[config.mk]
export PLATFORM = ihp-sg13g2
export DESIGN_NAME = rcc_dom_rst_seq
export DESIGN_NICKNAME = d
export VERILOG_FILES = /design/src/rtl/rcc_dom_rst_seq.sv
export SDC_FILE = /design/constraint.sdc
export NUM_CORES = 1
export LEC_CHECK = 0
export BUFFER_PORTS_ARGS = -buffer_cell sg13g2_buf_2
export CAP_MARGIN = 20
export CORE_UTILIZATION = 51
export DETAILED_ROUTE_END_ITERATION = 7
export GPL_TIMING_DRIVEN = 0
export PLACE_DENSITY = 0.86
export SYNTH_ARGS = -nofsm -noshare
export SYNTH_HDL_FRONTEND = slang
export SYNTH_SLANG_ARGS = --single-unit
[constraint.sdc]
create_clock -name hclk -period 1.7 [get_ports hclk]
set_clock_uncertainty 0.05 [all_clocks]
set_input_delay 0.085 -clock hclk [delete_from_list [all_inputs] [get_ports hclk]]
set_output_delay 0.085 -clock hclk [all_outputs]
set_load 0.005 [all_outputs]
[src/rtl/rcc_dom_rst_seq.sv]
// rcc_dom_rst_seq: per-domain reset / clock-enable sequencer.
// NUM_CH identical channels. Each channel holds its domain in reset for a
// programmable number of cycles. It then releases reset and keeps the domain
// clock gated for a further programmable delay. With SEQ_MODE set, a reset on
// channel i-1 cascades to channel i, and channel i is released only after
// channel i-1 has released.
module rcc_dom_rst_seq #(
    parameter int NUM_CH       = 4,
    parameter int CNT_W        = 8,
    parameter int RST_DURATION = 10,
    parameter int CLK_ON_DELAY = 8,
    parameter int SEQ_MODE     = 1
) (
    input  logic                    hclk,
    input  logic                    hresetn,
    input  logic [NUM_CH-1:0]       rst_req,
    input  logic [NUM_CH*CNT_W-1:0] cfg_rst_dur,
    input  logic [NUM_CH*CNT_W-1:0] cfg_clk_dly,
    output logic [NUM_CH-1:0]       dom_rst_n,
    output logic [NUM_CH-1:0]       dom_clk_en,
    output logic [NUM_CH-1:0]       dom_busy,
    output logic [NUM_CH-1:0]       dom_done
);

    typedef enum logic [2:0] {
        ST_RUN,
        ST_GATE,
        ST_HOLD,
        ST_WAIT_DEP,
        ST_CLKOFF
    } state_t;

    // Power-on durations. A zero reset duration is still held for one cycle.
    localparam logic [CNT_W-1:0] RST_DUR_P = (RST_DURATION < 1) ? CNT_W'(1) : CNT_W'(RST_DURATION);
    localparam logic [CNT_W-1:0] CLK_DLY_P = CNT_W'(CLK_ON_DELAY);
    localparam logic [CNT_W-1:0] ONE       = CNT_W'(1);

    // One bit per channel: that channel is in GATE. The next channel down
    // the chain uses it as a cascaded request.
    logic [NUM_CH-1:0] in_gate;

    for (genvar gi = 0; gi < NUM_CH; gi++) begin : g_ch
        state_t           state_q, state_d;
        logic [CNT_W-1:0] cnt_q, cnt_d;
        logic             por_q, por_d;       // still in power-on sequence: use parameters
        logic             rst_n_q, rst_n_d;
        logic             clk_en_q, clk_en_d;
        logic             done_q, done_d;
        logic             req;                // effective request incl. cascade
        logic             dep_ok;             // upstream domain already out of reset
        logic [CNT_W-1:0] cfg_dur;
        logic [CNT_W-1:0] dur_sel;
        logic [CNT_W-1:0] dly_sel;

        if (gi == 0) begin : g_head
            assign req    = rst_req[gi];
            assign dep_ok = 1'b1;
        end else begin : g_tail
            assign req    = rst_req[gi] | ((SEQ_MODE != 0) & in_gate[gi-1]);
            assign dep_ok = (SEQ_MODE == 0) | dom_rst_n[gi-1];
        end

        assign cfg_dur = cfg_rst_dur[gi*CNT_W +: CNT_W];
        assign dur_sel = por_q ? RST_DUR_P : ((cfg_dur == '0) ? ONE : cfg_dur);
        assign dly_sel = por_q ? CLK_DLY_P : cfg_clk_dly[gi*CNT_W +: CNT_W];

        // Next state, counter and output values for this channel.
        always_comb begin
            state_d = state_q;
            cnt_d   = cnt_q;
            done_d  = 1'b0;
            case (state_q)
                ST_RUN: begin
                    if (req) state_d = ST_GATE;
                end
                ST_GATE: begin
                    state_d = ST_HOLD;
                    cnt_d   = dur_sel;
                end
                ST_HOLD: begin
                    if (req) begin
                        cnt_d = dur_sel;              // a held request keeps reset asserted
                    end else if (cnt_q != ONE) begin
                        cnt_d = cnt_q - ONE;
                    end else if (!dep_ok) begin
                        state_d = ST_WAIT_DEP;
                    end else if (dly_sel == '0) begin
                        state_d = ST_RUN;             // reset and clock released together
                        done_d  = 1'b1;
                    end else begin
                        state_d = ST_CLKOFF;
                        cnt_d   = dly_sel;
                    end
                end
                ST_WAIT_DEP: begin
                    if (dep_ok) begin
                        if (dly_sel == '0) begin
                            state_d = ST_RUN;
                            done_d  = 1'b1;
                        end else begin
                            state_d = ST_CLKOFF;
                            cnt_d   = dly_sel;
                        end
                    end
                end
                ST_CLKOFF: begin
                    // A new request wins over a completing clock-off count.
                    if (req) begin
                        state_d = ST_HOLD;
                        cnt_d   = dur_sel;
                    end else if (cnt_q == ONE) begin
                        state_d = ST_RUN;
                        done_d  = 1'b1;
                    end else begin
                        cnt_d = cnt_q - ONE;
                    end
                end
                default: begin
                    state_d = ST_HOLD;
                    cnt_d   = RST_DUR_P;
                end
            endcase

            por_d    = (state_d == ST_RUN) ? 1'b0 : por_q;
            rst_n_d  = (state_d == ST_RUN) || (state_d == ST_GATE) || (state_d == ST_CLKOFF);
            clk_en_d = (state_d == ST_RUN);
        end

        // State, counter and registered outputs. Reset re-enters the power-on hold.
        always_ff @(posedge hclk) begin
            if (!hresetn) begin
                state_q  <= ST_HOLD;
                cnt_q    <= RST_DUR_P;
                por_q    <= 1'b1;
                rst_n_q  <= 1'b0;
                clk_en_q <= 1'b0;
                done_q   <= 1'b0;
            end else begin
                state_q  <= state_d;
                cnt_q    <= cnt_d;
                por_q    <= por_d;
                rst_n_q  <= rst_n_d;
                clk_en_q <= clk_en_d;
                done_q   <= done_d;
            end
        end

        assign in_gate[gi]    = (state_q == ST_GATE);
        assign dom_rst_n[gi]  = rst_n_q;
        assign dom_clk_en[gi] = clk_en_q;
        assign dom_busy[gi]   = (state_q != ST_RUN);
        assign dom_done[gi]   = done_q;
    end

endmodule

==> impl_summary.txt, run 1 <==
----------------------------------------------------
[Setup path]
  Start-to-end type of the worst setup path ... flop to flop
  Critical-path cell with the highest stage delay ... sg13g2_dfrbpq_1
  Worst reg2reg setup slack ... 0.08 ns
  Critical Path Start Type ... flop
  Startpoint of the worst-slack reg-to-reg timing path ... g_ch[0].state_q[2]
  Data required time at the worst endpoint ... 1.87 ns
  Capturing element of the worst setup path ... g_ch[1].cnt_q[6]
  Type of element capturing the critical path ... flop
  Arrival time at the worst endpoint ... 1.78 ns
  Crit-path most repeated cell ... sg13g2_buf_8
  Delay of the slowest cell on the worst path ... 0.19 ns
  Launching instance or port of the critical path ... g_ch[0].state_q[2]
  Max Fanout on Critical Path ... 8
  Cell count of the worst reg-to-reg path ... 11
  Critical register-to-register path endpoint ... g_ch[1].cnt_q[6]
  Cell Chain, Critical Path ... buf_8 -> buf_1 -> nor2b_1 -> buf_8 -> a21o_1 -> buf_2 -> nand2_1 -> a21oi_2 -> a221oi_1 -> and3_1 -> o21ai_1

[Hold path]
  Class of the most critical hold timing path ... input port to flop

[Timing]
  Final-report hold violation count ... 0
  Final-report setup violation count ... 0
  RSZ-0062 raised after global routing ... yes
  Final total negative setup slack ... 0 ns
  Worst-case headroom to the max-slew limit ... 85.4%
  Fin. max-slew vios ... 0
  FMAX ... 619 MHz
  Tmin final ... 1.62 ns
  Worst Tran Pin Value ... 0.366 ns
  Final period util ... 95.0%
  Number of max-fanout violations in the final report ... 1

[Final layout]
  Layout overhead on the synthesized area ... 30.2%
  Share of layout cells above drive strength 1 ... 17.8%
  # nets final ... 895
  Number of diodes ... 0
  Final cell count without fillers ... 827

[Place]
  Gp weighted congestion ... 0.575
  Cells after DPL ... 758
  DPL Wire Length ... 14800 um
  Number of buffers inserted by port buffering ... 83

[Routing]
  Overall routed net length ... 20800 um
  Total vias in the final route ... 5414
  WL/cell ... 25.2 um
  Via-per-instance ratio ... 6.55
  Violation count after the first detailed-routing iteration ... 814
  Iteration count of the initial detailed-routing pass ... 5
  Number of antenna-violating nets in the routed design ... 0
  Post-route DRC violation count ... 0

[Global route]
  Number of global-route vias before repair ... 5066
  Global-route congestion overflow total ... 0
  Wire length of the first global-routing pass ... 32500 um
  Initial antenna violation count ... 0
  Global routing usage summed across all routing layers ... 10.9%
  Maximum number of pins on one net before global-route repair ... 17

[Synth]
  Mux share of post-synthesis cell area ... 0.677%
  Synthesized area per cell ... 13.4 sq um
  Instance count of the mapped netlist ... 600
  Fraction of the mapped netlist area in compound gates ... 21.0%
  Top post-synthesis cells by area ... sg13g2_dfrbpq_1 (37%), sg13g2_a21oi_1 (6.8%), sg13g2_nor2_1 (6.5%)
  Cell area after synthesis ... 8040 sq um
  Area share of the leading cell type in the synthesized netlist ... 36.5%
  Cell taking the most area after synthesis ... sg13g2_dfrbpq_1
  Unique cell type count in the Yosys netlist ... 39
  Fraction of synthesized cell area in xor and xnor cells ... 2.71%
  Area fraction in and, or, nand and nor cells after synthesis ... 31.1%
  Count of yosys warnings during synthesis ... 1
  Seq cells post-synth ... 60
  Main combinational cell family by area after synthesis ... simple AND/OR/NAND/NOR gates
  Post-synthesis sequential area ratio ... 36.5%

[Pwr]
  Leakage power ... 369 nW
  Ratio of total power to cell area ... 325 nW/um^2
  Switching Power ... 612 uW
  Net Sw Frac ... 18.0%
  Part of the total power dissipated in the clock network ... 33.2%
  Sequential cell fraction of total power ... 56.7%
  Comb pwr share ... 10.1%
  Internal power consumption ... 2.79 mW
  IR drop worst, VDD ... 5.18 mV

[Die]
  Number of core rows ... 32
  Die X-Extent ... 161 um
  Core area ... 15200 sq um
  Tap Count ... 0
  Die area ... 25800 sq um
  # IOs ... 86
  Initial Util ... 53.1%
  DIE HEIGHT ... 161 um

[Clock network]
  Number of sinks handled by clock tree synthesis ... 60
  Number of buffers added by the clock tree synthesis step ... 17
  Clock Tree Root ... sg13g2_buf_4
  CTS H-Tree Depth ... 4
  Clock latency of the later-clocked register in the worst-skew pair ... 0.33 ns
  CTS clock-pin slew for the worst setup and hold paths ... 0.03 ns
  CTS tree ... done
  Clock Path Buffers ... 2

[Job]
  Max-capacitance violation count ... 0

[Outcome]
  Violated checks ... fanout limit
  Outcome ... complete, but fails checks

----------------------------------------------------
## sequential cells by signal (all words and copies together) (netlist names)
register / flops
g_ch.por_q: 4
g_ch.cnt_q: 32
g_ch.clk_en_q: 4
g_ch.rst_n_q: 4
g_ch.done_q: 4
g_ch.state_q: 12
## area by class of cell
type / instances / area [sq um]
Buffer: 47 / 466
Clock buffer: 17 / 392
Clock inverter: 4 / 21.8
Fill cell: 707 / 4680
Inverter: 30 / 165
Multi-Input combinational cell: 462 / 4500
Sequential cell: 60 / 2940
Tie cell: 60 / 435
Timing Repair Buffer: 147 / 1550
## cells in the final DEF, fill, tap and decap left out, drive strengths merged
master	instances
a21o	10
a21oi	65
a221oi	22
a22oi	16
and2	13
and3	4
and4	7
buf	175
dfrbpq	60
dlygate4sd3	36
inv	34
mux2	3
nand2	63
nand2b	14
nand3	26
nand3b	4
nand4	7
nor2	74
nor2b	13
nor3	30
nor4	14
o21ai	50
or2	6
or3	6
tiehi	60
xnor2	11
xor2	4
## layer usage
layer | vias to the layer above | track usage (%) | share of wire, % | wire [um]
Metal5 | - | 0 | 0.11 | 23
Metal4 | 8 | 1.45 | 12 | 2420
Metal3 | 443 | 15.2 | 39 | 8130
Metal2 | 2418 | 28.7 | 49 | 10200
Metal1 | 2545 | - | - | -
## cell usage after synthesis, drive strengths merged
cell type,number
a21o,10
a21oi,65
a221oi,22
a22oi,16
and2,13
and3,4
and4,7
buf,47
dfrbpq,60
inv,30
mux2,3
nand2,63
nand2b,14
nand3,26
nand3b,4
nand4,7
nor2,74
nor2b,13
nor3,30
nor4,14
o21ai,50
or2,6
or3,6
tiehi,1
xnor2,11
xor2,4
## worst min-delay path by stage
| stage | from | end | slack, ns | cells past startpoint |
|---|---|---|---|---|
| 3_3_place_gp | hresetn | g_ch[0].rst_n_q | 0.24 | 2 |
| 3_5_place_dp | hresetn | g_ch[0].rst_n_q | 0.23 | 2 |
| 6_report | cfg_clk_dly[1] | g_ch[0].cnt_q[1] | 0.02 | 4 |
| 5_1_grt | cfg_clk_dly[1] | g_ch[0].cnt_q[1] | 0.0009 | 4 |
| 4_1_cts | cfg_clk_dly[1] | g_ch[0].cnt_q[1] | 0.0005 | 4 |
| 2_1_floorplan | cfg_clk_dly[26] | g_ch[3].cnt_q[2] | 0.19 | 2 |
## power groups by stage
stage / logic [mW] / registers (mW) / clock network, mW
global placement: 0.261 / 1.94 / 0
floorplan: 0.164 / 1.94 / 0
global route: 0.375 / 1.93 / 1.22
finish: 0.345 / 1.93 / 1.13
detailed placement: 0.273 / 1.94 / 0
CTS: 0.327 / 1.93 / 1.15
## cell families (layout without fill, tap and decap cells)
family | after synthesis | in the layout
AO/OA/AOI/OAI | 163 | 163
buffers and inverters | 77 | 245
AND/OR/NAND/NOR | 281 | 281
XOR/XNOR | 15 | 15
flip-flops | 60 | 60
other | 1 | 60
multiplexers | 3 | 3
## critical path, delay by kind of cell, from the launching register on
kind	cells	cell delay, ns
buffers and inverters	4	0.44
AND/OR/NAND/NOR	3	0.33
AO/OA/AOI/OAI	4	0.48
flip-flops	1	0.19
## stage by stage
step	instance area (sq um)	worst slack [ns]	util, %	power (mW)	hold slack (ns)
2_1_floorplan	8470	0.352	-	2.10	0.187
3_3_place_gp	9220	0.169	60.9	2.20	0.237
3_5_place_dp	9340	0.0404	61.6	2.22	0.235
4_1_cts	10300	0.0226	68.2	3.41	0.000481
5_1_grt	10500	-0.0329	69.1	3.53	0.000860
6_report	10500	0.0846	69.1	3.40	0.0156
## repair_timing
item | 4_1_cts | 5_1_grt
setup endpoints to repair | 0 | 18
resized for setup | 0 | 6
hold endpoints to repair | 36 | 0
setup buffers | 0 | 12
hold buffers | 36 | 0
(Power assumes the default switching activity.)
==> run 2, diff against run 1 <==
Settings changed: CORE_MARGIN set to 25.
==> impl_summary.txt, run 2 (same netlist as run 1, synthesis figures left out) <==
----------------------------------------------------
[Final layout]
  Fill cell instance count of the final layout ... 734
  Number of flip-flops under the largest register name ... 32
  Multi-input gate area ... 4490 sq um
  Largest registers in the final layout ... g_ch.cnt_q: 32 flops, g_ch.state_q: 12 flops
  Number of diodes ... 0
  Most frequent cells in the layout ... sg13g2_buf_2 (96), sg13g2_nor2_1 (72), sg13g2_nand2_1 (60), sg13g2_dfrbpq_1 (60), sg13g2_tiehi (60)
  Largest reg by FF count ... g_ch.cnt_q
  Final cell count without fillers ... 828
  # nets final ... 896
  Share of layout cells above drive strength 1 ... 17.6%
  Layout overhead on the synthesized area ... 30.7%
  Most common library cell in the layout ignoring fill and taps ... sg13g2_buf_2
  Reg area ... 2940 sq um

[Global route]
  Global-route congestion overflow total ... 0
  Maximum number of pins on one net before global-route repair ... 17
  Number of global-route vias before repair ... 5008
  Global routing usage summed across all routing layers ... 9.15%
  Initial antenna violation count ... 0
  Wire length of the first global-routing pass ... 32700 um

[Setup path]
  Arrival time at the worst endpoint ... 1.74 ns
  Critical register-to-register path endpoint ... g_ch[0].cnt_q[7]
  Critical Path Start Type ... flop
  Worst reg2reg setup slack ... 0.11 ns
  Startpoint of the worst-slack reg-to-reg timing path ... g_ch[0].por_q
  Type of element capturing the critical path ... flop
  Max Fanout on Critical Path ... 8
  Crit-path most repeated cell ... sg13g2_o21ai_1
  Cell count of the worst reg-to-reg path ... 10
  Delay of the slowest cell on the worst path ... 0.21 ns
  Data required time at the worst endpoint ... 1.85 ns
  Start-to-end type of the worst setup path ... flop to flop
  Launching instance or port of the critical path ... g_ch[0].por_q
  Critical-path cell with the highest stage delay ... sg13g2_nand3_1
  Cell Chain, Critical Path ... buf_2 -> buf_1 -> nor2_1 -> nand3_1 -> o21ai_1 -> a22oi_1 -> o21ai_1 -> buf_2 -> o21ai_1 -> a21oi_1

[Pwr]
  Sequential cell fraction of total power ... 56.7%
  Internal power consumption ... 2.79 mW
  Leakage power ... 357 nW
  Part of the total power dissipated in the clock network ... 33.1%
  Comb pwr share ... 10.2%
  Switching Power ... 608 uW
  Ratio of total power to cell area ... 324 nW/um^2
  Net Sw Frac ... 17.9%
  IR drop worst, VDD ... 16.1 mV

[Timing]
  FMAX ... 629 MHz
  Tmin final ... 1.59 ns
  Number of max-fanout violations in the final report ... 1
  Final total negative setup slack ... 0 ns
  Final-report hold violation count ... 0
  Final period util ... 93.5%
  Final-report setup violation count ... 0
  Fin. max-slew vios ... 0
  Worst-case headroom to the max-slew limit ... 84.7%
  RSZ-0062 raised after global routing ... no
  Worst Tran Pin Value ... 0.383 ns

[Routing]
  Iteration count of the initial detailed-routing pass ... 5
  Total vias in the final route ... 5286
  Via-per-instance ratio ... 6.38
  Number of antenna-violating nets in the routed design ... 0
  WL/cell ... 25.2 um
  Violation count after the first detailed-routing iteration ... 521
  Post-route Metal2 wirelength ... 10400 um
  Overall routed net length ... 20800 um
  Post-route DRC violation count ... 0
  Metal4 routed wirelength ... 2050 um
  Total Metal3 wirelength after detailed routing ... 8340 um

[Hold path]
  Source of the worst hold timing path ... cfg_clk_dly[1]
  Hold Path Sink ... g_ch[0].cnt_q[1]
  Class of the most critical hold timing path ... input port to flop
  Hold Crit Depth ... 4

[Clock network]
  Number of sinks handled by clock tree synthesis ... 60
  Number of buffers added by the clock tree synthesis step ... 17
  CTS tree ... done
  Clock Path Buffers ... 2
  Clock Tree Root ... sg13g2_buf_4
  CTS H-Tree Depth ... 4
  Clock latency of the later-clocked register in the worst-skew pair ... 0.34 ns
  CTS clock-pin slew for the worst setup and hold paths ... 0.03 ns

[Outcome]
  Outcome ... complete, but fails checks
  Violated checks ... fanout limit

[Die]
  Number of core rows ... 32
  Core area ... 15100 sq um
  DIE HEIGHT ... 176 um
  # IOs ... 86
  Die area ... 30800 sq um
  Die X-Extent ... 176 um
  Tap Count ... 0
  Initial Util ... 53.3%

[Place]
  DPL Wire Length ... 15300 um
  Gp weighted congestion ... 0.562
  Number of buffers inserted by port buffering ... 83
  Cells after DPL ... 758

[Job]
  Max-capacitance violation count ... 0

----------------------------------------------------
==> run 2: how the worst max path moves through the flow <==
stage	slack [ns]	end
after global placement	0.14	g_ch[1].cnt_q[6]
after global routing	0.02	g_ch[3].cnt_q[7]
after CTS	0.03	g_ch[1].cnt_q[6]
after floorplan	0.35	g_ch[3].cnt_q[7]
after detailed placement	0.05	g_ch[1].cnt_q[6]
final	0.11	g_ch[0].cnt_q[7]
==> run 2: critical path, delay by kind of cell, from the launching register on <==
family                 cells  cell delay, ns
DFF                        1            0.16
buffers and inverters      3            0.37
AOI/OAI and AO/OA          5            0.53
and+or+nand+nor            2            0.36
==> run 2: cell type report <==
type | instances | area share, %
tie | 60 | 4.14
clock buffer | 17 | 3.73
clock inverter | 4 | 0.207
timing repair buffer | 148 | 15.2
multi-input combinational | 462 | 42.7
buffer | 47 | 4.49
sequential | 60 | 28.0
inverter | 30 | 1.57
==> run 2: timing repair <==
action / in CTS / in global routing
setup buffers: 0 / 9
setup endpoints to repair: 0 / 12
hold buffers: 40 / 0
gates resized for setup: 0 / 6
hold endpoints to repair: 35 / 0
==> run 2: power groups by stage <==
stage | Sequential [mW] | Combinational [mW] | Clock, mW
finish | 1.93 | 0.348 | 1.13
global route | 1.93 | 0.379 | 1.22
CTS | 1.93 | 0.331 | 1.15
detailed placement | 1.94 | 0.273 | 0
global placement | 1.94 | 0.261 | 0
floorplan | 1.94 | 0.164 | 0
==> run 2: stage by stage <==
step / hold WS [ns] / worst slack (ns) / cell area, sq um / util, % / total power [mW]
after floorplan: 0.187 / 0.352 / 8470 / - / 2.10
after global placement: 0.237 / 0.140 / 9220 / 61.1 / 2.20
after detailed placement: 0.231 / 0.0537 / 9340 / 61.9 / 2.22
after CTS: 0.00408 / 0.0281 / 10400 / 68.9 / 3.41
after global routing: 0.00577 / 0.0219 / 10500 / 69.6 / 3.53
final: 0.0154 / 0.110 / 10500 / 69.6 / 3.40
==> run 2: routing by layer <==
metal	global-route usage (%)	share of wire, %	vias up
Metal5	0	0.18	-
Metal3	13.0	40	364
Metal4	1.17	9.8	11
Metal1	-	-	2549
Metal2	23.8	50	2362
==> run 3, diff against run 2 <==
Settings changed: PLACE_DENSITY 0.86 to 0.74.
==> impl_summary.txt, run 3 (same netlist as run 1, synthesis figures left out) <==
----------------------------------------------------
[Final layout]
  Most common library cell in the layout ignoring fill and taps ... sg13g2_buf_2
  Largest registers in the final layout ... g_ch.cnt_q: 32 flops, g_ch.state_q: 12 flops
  Largest reg by FF count ... g_ch.cnt_q
  Share of layout cells above drive strength 1 ... 17.4%
  Number of flip-flops under the largest register name ... 32
  Layout overhead on the synthesized area ... 29.7%
  Number of diodes ... 0
  Most frequent cells in the layout ... sg13g2_buf_2 (95), sg13g2_nor2_1 (72), sg13g2_nand2_1 (60), sg13g2_dfrbpq_1 (60), sg13g2_tiehi (60)
  # nets final ... 890

[Place]
  Number of buffers inserted by port buffering ... 83
  DPL Wire Length ... 15500 um
  Setup Slack @ Placement ... 0.0728 ns
  Gp weighted congestion ... 0.582

[Routing]
  Violation count after the first detailed-routing iteration ... 400
  Overall routed net length ... 20200 um
  Total vias in the final route ... 5046
  WL/cell ... 24.6 um
  Via-per-instance ratio ... 6.14
  Iteration count of the initial detailed-routing pass ... 4
  Post-route DRC violation count ... 0
  Number of antenna-violating nets in the routed design ... 0

[Timing]
  Number of max-fanout violations in the final report ... 1
  Final-report setup violation count ... 0
  FMAX ... 627 MHz
  Final total negative setup slack ... 0 ns
  RSZ-0062 raised after global routing ... no
  Setup slack after layout ... 0.106 ns
  Final-report hold violation count ... 0
  Worst Tran Pin Value ... 0.385 ns
  Tmin final ... 1.59 ns
  Worst-case headroom to the max-slew limit ... 84.6%
  Fin. max-slew vios ... 0
  Final period util ... 93.8%

[Clock network]
  Clock latency of the later-clocked register in the worst-skew pair ... 0.34 ns
  CTS tree ... done
  Number of buffers added by the clock tree synthesis step ... 17
  Clock Path Buffers ... 2
  Clock Tree Root ... sg13g2_buf_4
  CTS H-Tree Depth ... 4
  Number of sinks handled by clock tree synthesis ... 60
  CTS clock-pin slew for the worst setup and hold paths ... 0.03 ns

[Pwr]
  Internal power consumption ... 2.79 mW
  Comb pwr share ... 10.0%
  Leakage power ... 353 nW
  Switching Power ... 616 uW
  Ratio of total power to cell area ... 327 nW/um^2
  Sequential cell fraction of total power ... 56.5%
  IR drop worst, VDD ... 14.4 mV
  Part of the total power dissipated in the clock network ... 33.5%
  Net Sw Frac ... 18.1%

[Die]
  Number of core rows ... 32
  Core area ... 15100 sq um
  Die X-Extent ... 176 um
  DIE HEIGHT ... 176 um
  # IOs ... 86
  Tap Count ... 0
  Die area ... 30800 sq um
  Initial Util ... 53.3%

[Job]
  Max-capacitance violation count ... 0

[Setup path]
  Start-to-end type of the worst setup path ... flop to flop
  Data required time at the worst endpoint ... 1.85 ns
  Type of element capturing the critical path ... flop
  Max Fanout on Critical Path ... 8
  Arrival time at the worst endpoint ... 1.75 ns
  Critical Path Start Type ... flop

[Global route]
  Global-route congestion overflow total ... 0
  Maximum number of pins on one net before global-route repair ... 17
  Global routing usage summed across all routing layers ... 8.96%
  Wire length of the first global-routing pass ... 32000 um
  Number of global-route vias before repair ... 5047
  Initial antenna violation count ... 0

[Outcome]
  Outcome ... complete, but fails checks
  Violated checks ... fanout limit

[Hold path]
  Class of the most critical hold timing path ... input port to flop

----------------------------------------------------
==> run 3: final cells by class <==
type                    instances  area [sq um]
fillers                       763          4660
plain buffers                  47           466
clock inverters                 4          21.8
inverters                      30           165
repair buffers                142          1530
tie cells                      60           435
multi-input cells             462          4480
flip-flops and latches         60          2940
clock buffers                  17           392
==> run 3: power groups by stage <==
stage | Clock [mW] | Combinational [mW] | Sequential (mW)
floorplan | 0 | 0.164 | 1.94
global route | 1.23 | 0.374 | 1.93
finish | 1.14 | 0.340 | 1.93
detailed placement | 0 | 0.274 | 1.94
CTS | 1.17 | 0.330 | 1.93
global placement | 0 | 0.266 | 1.94
==> run 3: path summary, 6_finish.rpt <==
| path | slack (ns) | cells after the start | end | start |
|---|---|---|---|---|
| max reg2reg | 0.11 | 10 | g_ch[1].cnt_q[4] | g_ch[0].state_q[2] |
| min | 0.02 | 4 | g_ch[1].cnt_q[2] | cfg_clk_dly[10] |
| min reg2reg | 0.27 | 2 | g_ch[2].cnt_q[6] | g_ch[2].cnt_q[6] |
| max | 0.11 | 10 | g_ch[1].cnt_q[4] | g_ch[0].state_q[2] |
==> run 3: timing repair <==
item	4_1_cts	5_1_grt
setup buffers	0	4
gates resized for setup	0	3
endpoints found under the setup margin	0	5
hold buffers	39	0
endpoints found under the hold margin	37	0
==> run 3: worst max-delay path: stages, from the launching register on <==
cell             delay, ns
sg13g2_dfrbpq_1       0.19
sg13g2_buf_8          0.08
sg13g2_buf_1          0.16
sg13g2_nor2b_2        0.07
sg13g2_buf_8          0.09
sg13g2_a21oi_2        0.15
sg13g2_a21oi_2        0.14
sg13g2_nand3b_1       0.24
sg13g2_nand2_2        0.13
sg13g2_o21ai_1        0.09
sg13g2_a21oi_1        0.07
==> run 3: metrics by stage <==
step / utilization, % / total power, mW / std cells / hold WS, ns / cell area (sq um)
floorplan: - / 2.10 / 659 / 0.187 / 8470
global placement: 61.1 / 2.21 / 742 / 0.239 / 9220
detailed placement: 61.9 / 2.22 / 758 / 0.239 / 9340
CTS: 68.8 / 3.42 / 818 / 0.000500 / 10400
global route: 69.1 / 3.53 / 822 / 0.0114 / 10400
finish: 69.1 / 3.41 / 822 / 0.0158 / 10400
==> run 3: routing by layer <==
| metal | global-route usage (%) | vias to the layer above | wire (um) |
|---|---|---|---|
| Metal5 | 0 | - | 2 |
| Metal1 | - | 2535 | - |
| Metal4 | 1.24 | 2 | 1670 |
| Metal3 | 12.9 | 255 | 8240 |
| Metal2 | 22.9 | 2254 | 10300 |
